**config.mk**
```make
export PLATFORM = asap7
export DESIGN_NAME = proximity_motor_ctrl
export DESIGN_NICKNAME = d
export VERILOG_FILES = /design/src/rtl/proximity_motor_ctrl.sv
export SDC_FILE = /design/constraint.sdc
export NUM_CORES = 1
export LEC_CHECK = 0
export BUFFER_PORTS_ARGS = -buffer_cell BUFx2_ASAP7_75t_R
export CAP_MARGIN = 15
export CORE_ASPECT_RATIO = 1.25
export CORE_MARGIN = 1
export CORE_UTILIZATION = 39
export CORNER = TC
export CTS_BUF_LIST = BUFx4_ASAP7_75t_R
export DETAILED_ROUTE_END_ITERATION = 12
export GPL_ROUTABILITY_DRIVEN = 0
export HOLD_SLACK_MARGIN = 15.0
export PLACE_DENSITY_LB_ADDON = 0.05
export SYNTH_ARGS = -nofsm -noshare
export SYNTH_HDL_FRONTEND = slang
export SYNTH_SLANG_ARGS = --single-unit
```
**constraint.sdc**
```tcl
# times in ps, capacitances in fF
create_clock -name clk -period 220 [get_ports clk]
set_input_delay 11 -clock clk [delete_from_list [all_inputs] [get_ports clk]]
set_output_delay 11 -clock clk [all_outputs]
set_load 0.5 [all_outputs]
```
**src/rtl/proximity_motor_ctrl.sv**
```systemverilog
// proximity_motor_ctrl: debounced near/far sequencing of the motor enable and
// alarm, with a saturated intrusion depth and its 7-segment encoding.
module proximity_motor_ctrl #(
    parameter int unsigned SAFE_DIST  = 10,
    parameter int unsigned STABLE_CYC = 4,
    parameter int unsigned HOLD_CYC   = 8
) (
    input  logic       clk,
    input  logic       rst,
    input  logic       sample_valid,
    input  logic [4:0] distance,
    output logic       motor_en,
    output logic       alarm,
    output logic [2:0] excess,
    output logic [6:0] seg,
    output logic [1:0] state
);

    localparam int unsigned DCNT_W = $clog2(STABLE_CYC + 1);
    localparam int unsigned HOLD_W = $clog2(HOLD_CYC + 1);
    localparam int unsigned DIFF_W = 6;

    localparam logic [1:0] ST_IDLE = 2'd0;
    localparam logic [1:0] ST_RUN  = 2'd1;
    localparam logic [1:0] ST_STOP = 2'd2;
    localparam logic [1:0] ST_COOL = 2'd3;

    // filt_q = 1 means the filtered class is near
    logic [1:0]        state_q,    state_d;
    logic              filt_q,     filt_d;
    logic [DCNT_W-1:0] dcnt_q,     dcnt_d;
    logic [HOLD_W-1:0] hold_q,     hold_d;
    logic [2:0]        excess_q,   excess_d;
    logic [6:0]        seg_q,      seg_d;
    logic              motor_en_q, motor_en_d;
    logic              alarm_q,    alarm_d;

    logic              sample_near;
    logic              flip;
    logic [DIFF_W-1:0] diff;

    // 7-segment {g,f,e,d,c,b,a} active-high encoding of a 0..7 digit
    function automatic logic [6:0] seg_enc(input logic [2:0] v);
        logic [6:0] s;
        case (v)
            3'd0:    s = 7'h3F;
            3'd1:    s = 7'h06;
            3'd2:    s = 7'h5B;
            3'd3:    s = 7'h4F;
            3'd4:    s = 7'h66;
            3'd5:    s = 7'h6D;
            3'd6:    s = 7'h7D;
            default: s = 7'h07;
        endcase
        return s;
    endfunction

    // Sample classification, excess computation and debounce filter
    always_comb begin
        sample_near = ({1'b0, distance} < DIFF_W'(SAFE_DIST));
        diff        = DIFF_W'(SAFE_DIST) - DIFF_W'(distance);
        excess_d    = excess_q;
        filt_d      = filt_q;
        dcnt_d      = dcnt_q;
        flip        = 1'b0;
        if (sample_valid) begin
            if (sample_near) begin
                excess_d = (diff > DIFF_W'(7)) ? 3'd7 : diff[2:0];
            end else begin
                excess_d = 3'd0;
            end
            if (sample_near == filt_q) begin
                dcnt_d = '0;
            end else if (dcnt_q == DCNT_W'(STABLE_CYC - 1)) begin
                flip   = 1'b1;
                filt_d = sample_near;
                dcnt_d = '0;
            end else begin
                dcnt_d = dcnt_q + DCNT_W'(1);
            end
        end
        seg_d = seg_enc(excess_d);
    end

    // Next-state logic and registered output decode
    always_comb begin
        state_d = state_q;
        hold_d  = hold_q;
        case (state_q)
            ST_IDLE: begin
                if (flip && !filt_d) state_d = ST_RUN;
            end
            ST_RUN: begin
                if (flip && filt_d) state_d = ST_STOP;
            end
            ST_STOP: begin
                if (flip && !filt_d) begin
                    state_d = ST_COOL;
                    hold_d  = HOLD_W'(HOLD_CYC - 1);
                end
            end
            default: begin
                if (hold_q != '0) hold_d = hold_q - HOLD_W'(1);
                // a near flip beats an expiring hold on the same edge
                if (flip && filt_d) begin
                    state_d = ST_STOP;
                end else if (hold_q == '0) begin
                    state_d = ST_RUN;
                end
            end
        endcase
        motor_en_d = (state_d == ST_RUN);
        alarm_d    = (state_d == ST_STOP);
    end

    // State and datapath registers, asynchronously reset
    always_ff @(posedge clk or posedge rst) begin
        if (rst) begin
            state_q    <= ST_IDLE;
            filt_q     <= 1'b1;
            dcnt_q     <= '0;
            hold_q     <= '0;
            excess_q   <= 3'd0;
            seg_q      <= 7'h3F;
            motor_en_q <= 1'b0;
            alarm_q    <= 1'b0;
        end else begin
            state_q    <= state_d;
            filt_q     <= filt_d;
            dcnt_q     <= dcnt_d;
            hold_q     <= hold_d;
            excess_q   <= excess_d;
            seg_q      <= seg_d;
            motor_en_q <= motor_en_d;
            alarm_q    <= alarm_d;
        end
    end

    assign motor_en = motor_en_q;
    assign alarm    = alarm_q;
    assign excess   = excess_q;
    assign seg      = seg_q;
    assign state    = state_q;

endmodule

```
; ---- Yosys cells after proc, flatten, opt, wreduce, memory -nomap -nowiden
; Cells that the tools add are included.
[totals]
register_bits = 22
inputBits = 8
out_inout_bits = 14
wordCells = 58
[op_classes]
addsub = 3
n_lt_le_gt_ge = 2
n_eq_ne = 13
muxes = 21
bitwise = 1
n_reduce_logical = 10
[op_table]
columns = cell, count
row1 = 7-bit one-hot mux with 7 select lines, 1
row2 = 3-bit 2-to-1 mux, 5
row3 = 2-bit 2-to-1 mux, 5
row4 = 3-bit by 2-bit == test with 1-bit output (second input constant), 3
row5 = 3-bit == test (second input constant), 3
row6 = 4-bit 2-to-1 mux, 2
row7 = 4-bit one-hot mux with 2 select lines, 1
row8 = 6-bit by 3-bit > comparator with 1-bit output (second input constant), 1
row9 = 1-bit 2-to-1 mux, 6
row10 = 2-bit one-hot mux with 3 select lines, 1
row11 = 4-bit by 5-bit subtractor with 6-bit output (first input constant), 1
row12 = 5-bit by 4-bit less-than comparator with 1-bit output (second input constant), 1
row13 = 2-bit by 1-bit == test with 1-bit output (second input constant), 2
row14 = 2-bit == test (second input constant), 2
row15 = 4-bit logical NOT, 1
row16 = 4-bit nonzero test, 1
row17 = 4-bit by 1-bit subtractor with 4-bit output (second input constant), 1
row18 = 3-bit by 1-bit adder with 3-bit output (second input constant), 1
row19 = 3-bit by 1-bit == test with 1-bit output (second input constant), 1
row20 = 3-bit logical NOT, 1
row21 = 3-bit AND reduction, 1
row22 = 1-bit logical AND, 2
row23 = 2-bit logical NOT, 1
row24 = 2-bit != test (second input constant), 1
row25 = 5 further kinds, 5

; ---- Logic depth before layout (Yosys ltp)
; Gate-level depths: netlist (run 1).
[logic_depth]
word_depth = 9
mapped_depth = 7
ltp_nobuf = 6

; ---- Worst setup path after synthesis (run 1)
; OpenSTA, ideal clock, no wires.
[synth_timing]
path_kind = register to register
startpoint = register dcnt_q[0]
endpoint = register alarm_q, in the netlist alarm
setup_ps = 23.1
t_arrival_ps = 199.6
required_ps = 196.9
path_slack_ps = -2.7
path_stages_with_launch = 7
n_path_buf = 1
synth_period_minus_slack_ps = 222.7
cell_sequence = DFFASRHQNx1 -> INVx1 -> AND4x1 -> NAND2x1 -> AO22x1 -> BUFx2 -> AOI21x1
[synth_via]
elab_chain_cells = 9
elab_cells_between_ends = 16
classes_between = eq/ne (2) / mux (11) / reduce/logical (3)
[synth_lines]
columns = item, line
row1 = "start, declared", 31  ; logic [DCNT_W-1:0] dcnt_q, dcnt_d;
row2 = "start signal, assigned", 130  ; dcnt_q <= dcnt_d;
row3 = 3-bit by 2-bit == test with 1-bit output (*), 74  ; end else if (dcnt_q == DCNT_W'(STABLE_CYC - 1)) begin
row4 = 1-bit 2-to-1 mux, 74
row5 = 1-bit 2-to-1 mux, 72  ; if (sample_near == filt_q) begin
row6 = 1-bit 2-to-1 mux, 66  ; if (sample_valid) begin
row7 = 1-bit logical NOT, "91, 97"
row8 = 1-bit logical AND, "91, 97"
row9 = 2-bit 2-to-1 mux (on tied branches), "97, 91"
row10 = 2-bit one-hot mux with 3 select lines (*), 89  ; case (state_q)
row11 = via state_d[0], 29  ; logic [1:0] state_q, state_d;
row12 = 2-bit == test (*), 113  ; alarm_d = (state_d == ST_STOP);
row13 = via alarm_d, 36  ; logic alarm_q, alarm_d;
row14 = "end signal, assigned", 135  ; alarm_q <= alarm_d;
row15 = "end, declared", 36
; Mark *: on every way through the listed nets, which the timed path passes. The rest lies on a longest branch.
; A chain may end at the register's enable or synchronous reset.

; ---- Final worst setup path (run 1)
[layout_timing]
startpoint = register dcnt_q[2]
endpoint = register hold_q[1]
[layout_via]
elab_chain_cells = 8
elab_cells_between_ends = 11
classes_between = eq/ne (2) / mux (6) / reduce/logical (3)
[layout_lines]
columns = item, line
row1 = 3-bit by 2-bit == test with 1-bit output (*), 74
row2 = 1-bit 2-to-1 mux, 74
row3 = 1-bit 2-to-1 mux, 72
row4 = 1-bit 2-to-1 mux, 66
row5 = 1-bit logical NOT, 97  ; if (flip && !filt_d) begin
row6 = 1-bit logical AND (*), 97
row7 = 2-bit != test (no line) (*), n/a
row8 = 3-bit AND reduction (no line) (*), n/a
row9 = "end signal, assigned", 131  ; hold_q <= hold_d;
row10 = "end, declared", 32  ; logic [HOLD_W-1:0] hold_q, hold_d;
; Every way passes the cells marked *; elsewhere a longest branch is shown, timed or not.

==> run metrics, run 1 <==
outcome=complete, no violations; clock latency reported for the late side of the worst-skew pair=52 ps; number of buffers created by CTS=3; logic gate share of total power=45.0%; M2 WL=100 um; Final #Nets=183; clock slew at the register clock pins of the worst setup and hold paths=24 ps; source of the worst hold timing path=distance[3]; layout-stage area growth over the synthesis result=30.8%; post-synthesis register bit count=22; synthesized cell area=16.8 um2; Synth top area share=49.6%; final number of hold-violating endpoints=0; Fillers=242; gate count after technology mapping=114; maximum single-stage delay on the critical path=62 ps; Total Power=0.000405 W; final setup slack of the worst path=4.28 ps; standard-cell rows=26; switching share of total power=33.2%; cell breakdown of the critical path=INVx1 > OR4x1 > OR3x1 > AOI21x1 > OA22x2; IO Pins=22; Root Driver=BUFx4_ASAP7_75t_R; number of pins exceeding their max-slew limit in the final report=0; # DRC=0; max-slew headroom at the worst pin=69.5%; syn_area_per_cell=0.148 um2; critical register-to-register path startpoint=dcnt_q[2]; Worst Setup Slack post-DPL=0.872 ps; category of the worst setup path capture point=flop; data required time of the worst path=257 ps; crit path launch=dcnt_q[2]; final count of negative-setup-slack endpoints=0; share of layout cells above drive strength 1=40.8%; initial core utilization=41.1%; Die H=9.34 um; Floorplan Core Area=40.9 um2; data arrival time of the critical path=252 ps; Seq. cell area=8.34 um2; GR Util All Layers=4.87%; internal power=0.000270 W; wire length of the first global-routing pass=456 um; First DRT Iteration DRCs=19; drt via density=5.05; proportion of power drawn by flip-flops and latches=39.8%; CTS sink cnt=22; vias in the first global route=1100; ys flop type=DFFASRHQNx1_ASAP7_75t_R; slew of the pin with the lowest slew margin=97.5 ps; P_sw=0.000134 W; worst min-delay path category=input port to flop; detailed-route wire length=267 um; overall die area=73.6 um2; setup clock skew after layout=2.42 ps; buffers added on ports=21; count of nets left with antenna violations after detail routing=0; maximum ir drop on the vdd rail=8.90 mV; WL per Instance=1.18 um; number of warnings issued by yosys=1; Finished Layout Cells=226; number of optimization iterations in the first detailed-route pass=2; number of distinct standard cells referenced by the synthesized netlist=31; Min Clock Period, post-route=216 ps; M4 WL post-DR=20 um; Max Fclk=4640 MHz; instance count after placement with tap cells included=213; TritonCTS clock tree=done; CTS HTree Levels=1; HPWL after detailed placement=210 um; horizontal die dimension=7.87 um; maximum count of clock buffers along a single path=2; Crit Path Max Fanout=4; maximum number of pins on one net before global-route repair=14; max-cap viol count=0; final worst path period share=98.1%; Critical Path Start Type=flop; sequential element share of the synthesized area=49.6%; pwr/cell area=18400 mW/mm2; RSZ-0062 raised after global routing=true; Setup Crit Path Kind=flop to flop; M3 Wirelength=133 um; slowest library cell on the worst path=DFFASRHQNx1_ASAP7_75t_R; multi-input logic area=6.39 um2; Remaining Overflow, GRT=0; count of vias placed by the detailed router=1142; antenna cells=0; dominant cells by area after synthesis=DFFASRHQNx1_ASAP7_75t_R (50%), INVx1_ASAP7_75t_R (6.8%), OA21x2_ASAP7_75t_R (6.1%); static leakage=15.0 nW; clock network fraction of design power=15.3%; cell accounting for the most synthesized area=DFFASRHQNx1_ASAP7_75t_R; share of async-settable or async-resettable flops after synthesis=100%
==> flip-flops by register name (all words and copies together), names as in the netlist <==
register	cells
state	2
motor_en	1
seg	7
alarm	1
filt_q	1
hold_q	4
excess	3
dcnt_q	3
==> per-layer routing <==
metal | vias to the layer above | part of all wire (%) | global-route usage (%)
M7 | - | 0 | 0
M6 | 0 | 0 | 0
M5 | 0 | 4.5 | 2.42
M4 | 15 | 7.5 | 1.93
M3 | 49 | 50 | 9.28
M2 | 621 | 37 | 10.3
M1 | 457 | - | -
==> worst max-delay path: cells and delay by family (launching register included) <==
family          cells  cell delay (ps)
flops               1               62
buf+inv             1               14
compound gates      2               48
simple gates        2               76
==> cells in the final DEF (no fill, tap or decap), types with 3 or more instances in the layout <==
| cell | count |
|---|---|
| AND4x1_ASAP7_75t_R | 4 |
| AO21x1_ASAP7_75t_R | 3 |
| AOI21x1_ASAP7_75t_R | 3 |
| BUFx2_ASAP7_75t_R | 27 |
| BUFx3_ASAP7_75t_R | 13 |
| BUFx4_ASAP7_75t_R | 3 |
| DFFASRHQNx1_ASAP7_75t_R | 22 |
| INVx1_ASAP7_75t_R | 26 |
| INVx2_ASAP7_75t_R | 3 |
| NAND2x1_ASAP7_75t_R | 5 |
| OA21x2_ASAP7_75t_R | 10 |
| OR3x1_ASAP7_75t_R | 4 |
| OR4x1_ASAP7_75t_R | 3 |
| TIEHIx1_ASAP7_75t_R | 22 |
==> final timing paths <==
| kind | slack (ps) | endpoint | cells past startpoint |
|---|---|---|---|
| worst max register to register | 4 | hold_q[1] | 5 |
| max in group asynchronous | 137 | excess[0] | 5 |
| worst min-delay path | 17 | seg[2] | 4 |
| worst min register to register | 55 | hold_q[3] | 1 |
| min in group asynchronous | 19 | seg[5] | 4 |
| worst max-delay path | 4 | hold_q[1] | 5 |
==> repair_timing <==
action                                 4_1_cts  5_1_grt
setup endpoints to repair                    2        5
setup buffers                                1        2
pin swaps                                    2        4
hold buffers                                 6        0
resized for setup                            0        1
endpoints found under the hold margin       14        0
==> through the flow <==
stage,hold slack [ps],TNS [ps],util [%],cell area (um2)
2_1_floorplan,21.7,0,-,17.8
6_report,17.2,0,53.7,22.0
3_5_place_dp,38.2,0,51.1,20.9
3_3_place_gp,37.9,0,51.1,20.9
4_1_cts,16.6,0,53.3,21.8
5_1_grt,18.9,-3.98,53.7,22.0
==> power groups by stage <==
stage	combinational [W]	clock (W)	sequential [W]
3_3_place_gp	0.000173	0	0.000164
5_1_grt	0.000191	0.0000670	0.000163
3_5_place_dp	0.000173	0	0.000165
6_report	0.000182	0.0000619	0.000161
2_1_floorplan	0.000127	0	0.000166
4_1_cts	0.000177	0.0000640	0.000161
==> Yosys cell counts, types with 3 or more instances <==
master                   instances
AND4x1_ASAP7_75t_R               4
AO21x1_ASAP7_75t_R               3
AOI21x1_ASAP7_75t_R              3
BUFx2_ASAP7_75t_R                3
DFFASRHQNx1_ASAP7_75t_R         22
INVx1_ASAP7_75t_R               26
NAND2x1_ASAP7_75t_R              5
OA21x2_ASAP7_75t_R              10
OR3x1_ASAP7_75t_R                4
OR4x1_ASAP7_75t_R                3
==> kinds of logic after synthesis <==
logic type,after synthesis,share of synthesized area (%)
AO/OA/AOI/OAI,25,16.6
XOR/XNOR,5,5.03
adder cells (fa/ha/maj),1,0.780
buffers and inverters,34,12.3
flip-flops,22,49.6
other,1,0.260
AND/OR/NAND/NOR,26,15.5
==> final cells by class <==
class | count | share of cell area [%]
Multi-Input combinational cell | 57 | 29.0
Timing Repair Buffer | 40 | 14.1
Clock inverter | 1 | 0.265
Clock buffer | 3 | 1.39
Sequential cell | 22 | 37.9
Inverter | 29 | 6.03
Tap cell | 52 | 6.89
Tie cell | 22 | 4.37
Power figures use the tool's default switching activity.
==> run 2: changes to the inputs <==
--- a/config.mk
+++ b/config.mk
@@ -8,10 +8,9 @@
 export BUFFER_PORTS_ARGS = -buffer_cell BUFx2_ASAP7_75t_R
 export CAP_MARGIN = 15
 export CORE_ASPECT_RATIO = 1.25
-export CORE_MARGIN = 1
+export CORE_MARGIN = 0.5
 export CORE_UTILIZATION = 39
 export CORNER = TC
-export CTS_BUF_LIST = BUFx4_ASAP7_75t_R
 export DETAILED_ROUTE_END_ITERATION = 12
 export GPL_ROUTABILITY_DRIVEN = 0
 export HOLD_SLACK_MARGIN = 15.0
==> run metrics, run 2 (synthesis gave the netlist of run 1 again) <==
worst hold slack across all endpoints=17.8 ps (+0.573 ps); maximum ir drop on the vdd rail=8.25 mV (-7.4%); max-slew headroom at the worst pin=54.9% (-15 points); final count of negative-setup-slack endpoints=0 (unchanged); maximum single-stage delay on the critical path=66 ps (+5 ps); cell breakdown of the critical path=INVx1 > OR4x1 > OR3x1 > AOI21x1 > OA22x2; Max Fclk=4610 MHz (-0.64%); setup clock skew after layout=3.97 ps (+1.54 ps); worst min-delay path category=input port to flop; detailed-route wire length=257 um (-3.7%); Final #Nets=183 (unchanged); layout-stage area growth over the synthesis result=30.4%; maximum number of pins on one net before global-route repair=16 (+2); leading cell type in the layout, fill and taps excluded=BUFx2_ASAP7_75t_R; Total Neg Setup Slack=0 ps (unchanged); Root Driver=BUFx2_ASAP7_75t_R; Worst Setup Slack post-DPL=-0.168 ps (-1.04 ps); M2 WL=90 um (-10%); clock latency reported for the late side of the worst-skew pair=46 ps (-6 ps); maximum count of clock buffers along a single path=2 (unchanged); number of pins exceeding their max-slew limit in the final report=0 (unchanged); Crit Path Max Fanout=4 (unchanged); clock network fraction of design power=12.2% (-3.1 points); crit path buf inv count=1 (unchanged); RSZ-0062 raised after global routing=true; buffers added on ports=21 (unchanged); Top Layer Used=M5; CTS sink cnt=22 (unchanged); category of the worst setup path capture point=flop; horizontal die dimension=6.87 um (-13%); slowest library cell on the worst path=DFFASRHQNx1_ASAP7_75t_R; clock slew at the register clock pins of the worst setup and hold paths=34 ps (+11 ps); count of vias placed by the detailed router=1123 (-1.7%); overall die area=57.3 um2 (-22%); M4 WL post-DR=9 um (-55%); Critical Path Start Type=flop; # DRC=0 (unchanged); GR Util All Layers=6.08% (+1.2 points); Setup Crit Path Kind=flop to flop; max FFs per register=7 (unchanged); instance count after placement with tap cells included=215 (+0.94%); wire length of the first global-routing pass=443 um (-2.9%); final setup slack of the worst path=2.89 ps (-1.39 ps); CTS HTree Levels=1 (unchanged); P_sw=0.000130 W (-3.1%); number of optimization iterations in the first detailed-route pass=2 (unchanged); WL per Instance=1.13 um (-4.2%); Finished Layout Cells=227 (+0.44%); vias in the first global route=1107 (+0.64%); share of layout cells above drive strength 1=40.5% (-0.34 points); proportion of power drawn by flip-flops and latches=42.0% (+2.2 points); pwr/cell area=17600 mW/mm2 (-4.2%); standard-cell rows=27 (+3.8%); M3 Wirelength=147 um (+11%); commonest cells after routing, fill and taps aside=BUFx2_ASAP7_75t_R (28), INVx1_ASAP7_75t_R (26), DFFASRHQNx1_ASAP7_75t_R (22), TIEHIx1_ASAP7_75t_R (22), BUFx3_ASAP7_75t_R (15); HPWL after detailed placement=206 um (-2.0%); Min Clock Period, post-route=217 ps (+1.39 ps); logic gate share of total power=45.9% (+0.9 points); final worst path period share=98.7% (+0.63 points); max-cap viol count=0 (unchanged); initial core utilization=39.6% (-1.5 points); final core utilization=51.6% (-2.1 points); antenna cells=0 (unchanged); Remaining Overflow, GRT=0 (unchanged); First DRT Iteration DRCs=17 (-2); final number of hold-violating endpoints=0 (unchanged); slew of the pin with the lowest slew margin=144 ps (+46.9 ps); IO Pins=22 (unchanged); TritonCTS clock tree=done; data arrival time of the critical path=248 ps (-5 ps); internal power=0.000256 W (-5.1%); Floorplan Core Area=42.5 um2 (+3.8%); count of nets left with antenna violations after detail routing=0 (unchanged); drt via density=4.95 (-2.1%); static leakage=14.9 nW (-0.46%); outcome=complete, no violations; switching share of total power=33.7% (+0.47 points); data required time of the worst path=251 ps (-6 ps); critical path's top delay family=simple AND/OR/NAND/NOR gates; number of buffers created by CTS=3 (unchanged); Die H=8.34 um (-11%)
run 2: timing repair:
item	4_1_cts	5_1_grt
endpoints found under the setup margin	3	5
hold buffers	4	0
setup buffers	4	1
pin swaps	3	4
endpoints found under the hold margin	16	0
resized for setup	0	1
run 2: worst paths after layout:
kind                              from         to  slack, ps  depth (start not counted)
max                          dcnt_q[2]  hold_q[1]          3                          5
min                        distance[4]  excess[0]         18                          3
max reg2reg                  dcnt_q[2]  hold_q[1]          3                          5
min in group asynchronous          rst  excess[1]         26                          4
min reg2reg                  hold_q[3]  hold_q[3]         54                          1
max in group asynchronous          rst  hold_q[1]        111                          5
run 2: routing by layer:
metal | up-vias | GRT usage [%]
M6 | 0 | 0
M7 | - | 0
M2 | 613 | 11.6
M4 | 17 | 1.57
M1 | 457 | -
M5 | 0 | 2.54
M3 | 36 | 13.7
run 2: cell type report:
class,instances,area [um2]
Clock buffer,3,0.219
Tie cell,22,0.962
Multi-Input combinational cell,57,6.39
Timing Repair Buffer,40,3.13
Tap cell,54,1.57
Sequential cell,22,8.34
Inverter,29,1.33
Fill cell,252,20.6
run 2: power groups by stage:
stage / clock network, W / registers (W) / logic, W
after floorplan: 0 / 0.000166 / 0.000127
after global placement: 0 / 0.000166 / 0.000164
after detailed placement: 0 / 0.000167 / 0.000165
after CTS: 0.0000490 / 0.000163 / 0.000173
after global routing: 0.0000519 / 0.000164 / 0.000186
final: 0.0000470 / 0.000162 / 0.000177
run 2: worst reg2reg max path: cells and delay by family, from the launching register on:
| family | cells | stage delay (ps) |
|---|---|---|
| buf+inv | 1 | 15 |
| simple gates | 2 | 72 |
| compound gates | 2 | 48 |
| flops | 1 | 66 |
run 2: per-stage QoR:
step	instance area [um2]	total power, W
after global routing	21.9	0.000403
final	21.9	0.000387
after floorplan	17.8	0.000293
after global placement	21.0	0.000331
after CTS	21.8	0.000385
after detailed placement	21.0	0.000331
==> run 3: changes to the inputs <==
--- a/config.mk
+++ b/config.mk
@@ -5,7 +5,7 @@
 export SDC_FILE = /design/constraint.sdc
 export NUM_CORES = 1
 export LEC_CHECK = 0
-export BUFFER_PORTS_ARGS = -buffer_cell BUFx2_ASAP7_75t_R
+export BUFFER_PORTS_ARGS = -buffer_cell BUFx3_ASAP7_75t_R
 export CAP_MARGIN = 15
 export CORE_ASPECT_RATIO = 1.25
 export CORE_MARGIN = 0.5
@@ -15,6 +15,7 @@
 export GPL_ROUTABILITY_DRIVEN = 0
 export HOLD_SLACK_MARGIN = 15.0
 export PLACE_DENSITY_LB_ADDON = 0.05
+export SKIP_LAST_GASP = 1
 export SYNTH_ARGS = -nofsm -noshare
 export SYNTH_HDL_FRONTEND = slang
 export SYNTH_SLANG_ARGS = --single-unit
==> run metrics, run 3 (synthesis gave the netlist of run 1 again) <==
Worst Setup Slack post-DPL=3.16 ps (+3.33 ps); data required time of the worst path=254 ps (+3 ps); count of vias placed by the detailed router=1156 (+2.9%); TritonCTS clock tree=done; Finished Layout Cells=228 (+0.44%); maximum single-stage delay on the critical path=65 ps (about the same); static leakage=15.7 nW (+5.2%); outcome=complete, no violations; cell breakdown of the critical path=INVx1 > OR4x1 > OR3x1 > AOI21x1 > OA22x2; Min Clock Period, post-route=219 ps (+1.92 ps); # DRC=0 (unchanged); critical path's top delay family=simple AND/OR/NAND/NOR gates; GR Util All Layers=6.16% (+0.080 points); clock slew at the register clock pins of the worst setup and hold paths=36 ps (+2 ps); maximum number of pins on one net before global-route repair=17 (+1); count of nets left with antenna violations after detail routing=0 (unchanged); layout-stage area growth over the synthesis result=32.4%; Remaining Overflow, GRT=0 (unchanged); RSZ-0062 raised after global routing=true; Fillers=231 (-8.3%); maximum count of clock buffers along a single path=2 (unchanged); Seq. cell area=8.34 um2 (unchanged); vias in the first global route=1077 (-2.7%); crit path buf inv count=1 (unchanged); WL per Instance=1.15 um (+1.9%); commonest cells after routing, fill and taps aside=BUFx3_ASAP7_75t_R (33), INVx1_ASAP7_75t_R (26), DFFASRHQNx1_ASAP7_75t_R (22), TIEHIx1_ASAP7_75t_R (22); final number of hold-violating endpoints=0 (unchanged); overall die area=57.3 um2 (unchanged); post-placement cell area=21.1 um2 (+0.63%); final count of negative-setup-slack endpoints=0 (unchanged); maximum ir drop on the vdd rail=7.03 mV (-15%); horizontal die dimension=6.87 um (unchanged); Floorplan Core Area=42.5 um2 (unchanged); pwr/cell area=17800 mW/mm2 (+1.2%); Setup Crit Path Kind=flop to flop; detailed-route wire length=263 um (+2.3%); share of layout cells above drive strength 1=40.8% (+0.34 points); CTS HTree Levels=1 (unchanged); HPWL after detailed placement=205 um (-0.39%); Final #Nets=183 (unchanged); max-slew headroom at the worst pin=51.9% (-3.0 points); Root Driver=BUFx2_ASAP7_75t_R; post-route cell area=22.3 um2 (+1.5%); antenna cells=0 (unchanged); final worst path period share=99.6% (+0.87 points); final setup slack of the worst path=0.969 ps (-1.92 ps); Die H=8.34 um (unchanged); worst min-delay path category=input port to flop; category of the worst setup path capture point=flop; First DRT Iteration DRCs=10 (-7); multi-input logic area=6.39 um2 (unchanged); buffers added on ports=21 (unchanged); leading cell type in the layout, fill and taps excluded=BUFx3_ASAP7_75t_R; max-cap viol count=0 (unchanged); standard-cell rows=27 (unchanged); number of pins exceeding their max-slew limit in the final report=0 (unchanged); IO Pins=22 (unchanged); drt via density=5.07 (+2.5%); slew of the pin with the lowest slew margin=154 ps (+9.64 ps); number of buffers created by CTS=3 (unchanged); CTS sink cnt=22 (unchanged); Crit Path Max Fanout=4 (unchanged); Total Neg Setup Slack=0 ps (unchanged); instance count after placement with tap cells included=213 (-0.93%); Critical Path Start Type=flop; clock latency reported for the late side of the worst-skew pair=48 ps (+2 ps); setup clock skew after layout=5.31 ps (+1.35 ps); slowest library cell on the worst path=DFFASRHQNx1_ASAP7_75t_R; wire length of the first global-routing pass=442 um (-0.23%); initial core utilization=39.6% (unchanged); number of optimization iterations in the first detailed-route pass=2 (unchanged); Max Fclk=4570 MHz (-0.88%); max FFs per register=7 (unchanged); data arrival time of the critical path=253 ps (+5 ps)
==> run 3: cell count changes in the layout (fill, tap and decap cells not counted), sizes merged <==
cell  delta
INV      +1
==> run 3: per-layer routing <==
layer  routed length, um  part of all wire, %  GRT usage [%]
M4                    13                  4.9           2.00
M7                     0                    0              0
M6                     0                    0              0
M5                    10                  3.8           2.92
M3                   145                   55           13.0
M2                    93                   35           12.1
==> run 3: path summary, 6_finish.rpt <==
check                           slack (ps)         to        start  cells after the start
worst max-delay path                     1  hold_q[1]    dcnt_q[2]                      5
worst min-delay path                    23  excess[0]  distance[0]                      3
worst max register to register           1  hold_q[1]    dcnt_q[2]                      5
worst min register to register          54  hold_q[3]    hold_q[3]                      1
max in group asynchronous              108  dcnt_q[0]          rst                      5
min in group asynchronous               23  hold_q[0]          rst                      4
==> run 3: cell type report <==
| cell class | instances | share of cell area (%) |
|---|---|---|
| tie cells | 22 | 4.32 |
| flip-flops and latches | 22 | 37.4 |
| clock inverters | 1 | 0.327 |
| well taps | 54 | 7.07 |
| multi-input cells | 57 | 28.7 |
| repair buffers | 40 | 15.2 |
| inverters | 29 | 5.96 |
| clock buffers | 3 | 0.982 |
==> run 3: worst reg2reg max path: cells and delay by family, from the launching register on <==
family / cells / stage delay, ps
DFF: 1 / 65
AOI/OAI and AO/OA: 2 / 49
and+or+nand+nor: 2 / 77
buffers and inverters: 1 / 14
==> run 3: power by group <==
part           switching, W   total, W  leakage [nW]  internal [W]
sequential        0.0000226   0.000163          3.85      0.000140
combinational     0.0000758   0.000182          11.5      0.000106
clock             0.0000364  0.0000525         0.281     0.0000161
==> run 3: through the flow <==
step / utilization (%) / power (W) / hold slack (ps)
5_1_grt: 52.4 / 0.000414 / 21.3
3_3_place_gp: 49.7 / 0.000334 / 46.4
4_1_cts: 51.5 / 0.000389 / 21.9
3_5_place_dp: 49.7 / 0.000336 / 47.0
2_1_floorplan: - / 0.000293 / 21.7
6_report: 52.4 / 0.000397 / 23.1
==> run 3: what timing repair did <==
action | in CTS | in global routing
pin swaps | 3 | 4
gates resized for setup | 0 | 1
gates cloned | 0 | 0
hold buffers | 7 | 0
setup buffers | 0 | 4
endpoints found under the setup margin | 3 | 5
endpoints found under the hold margin | 23 | 0
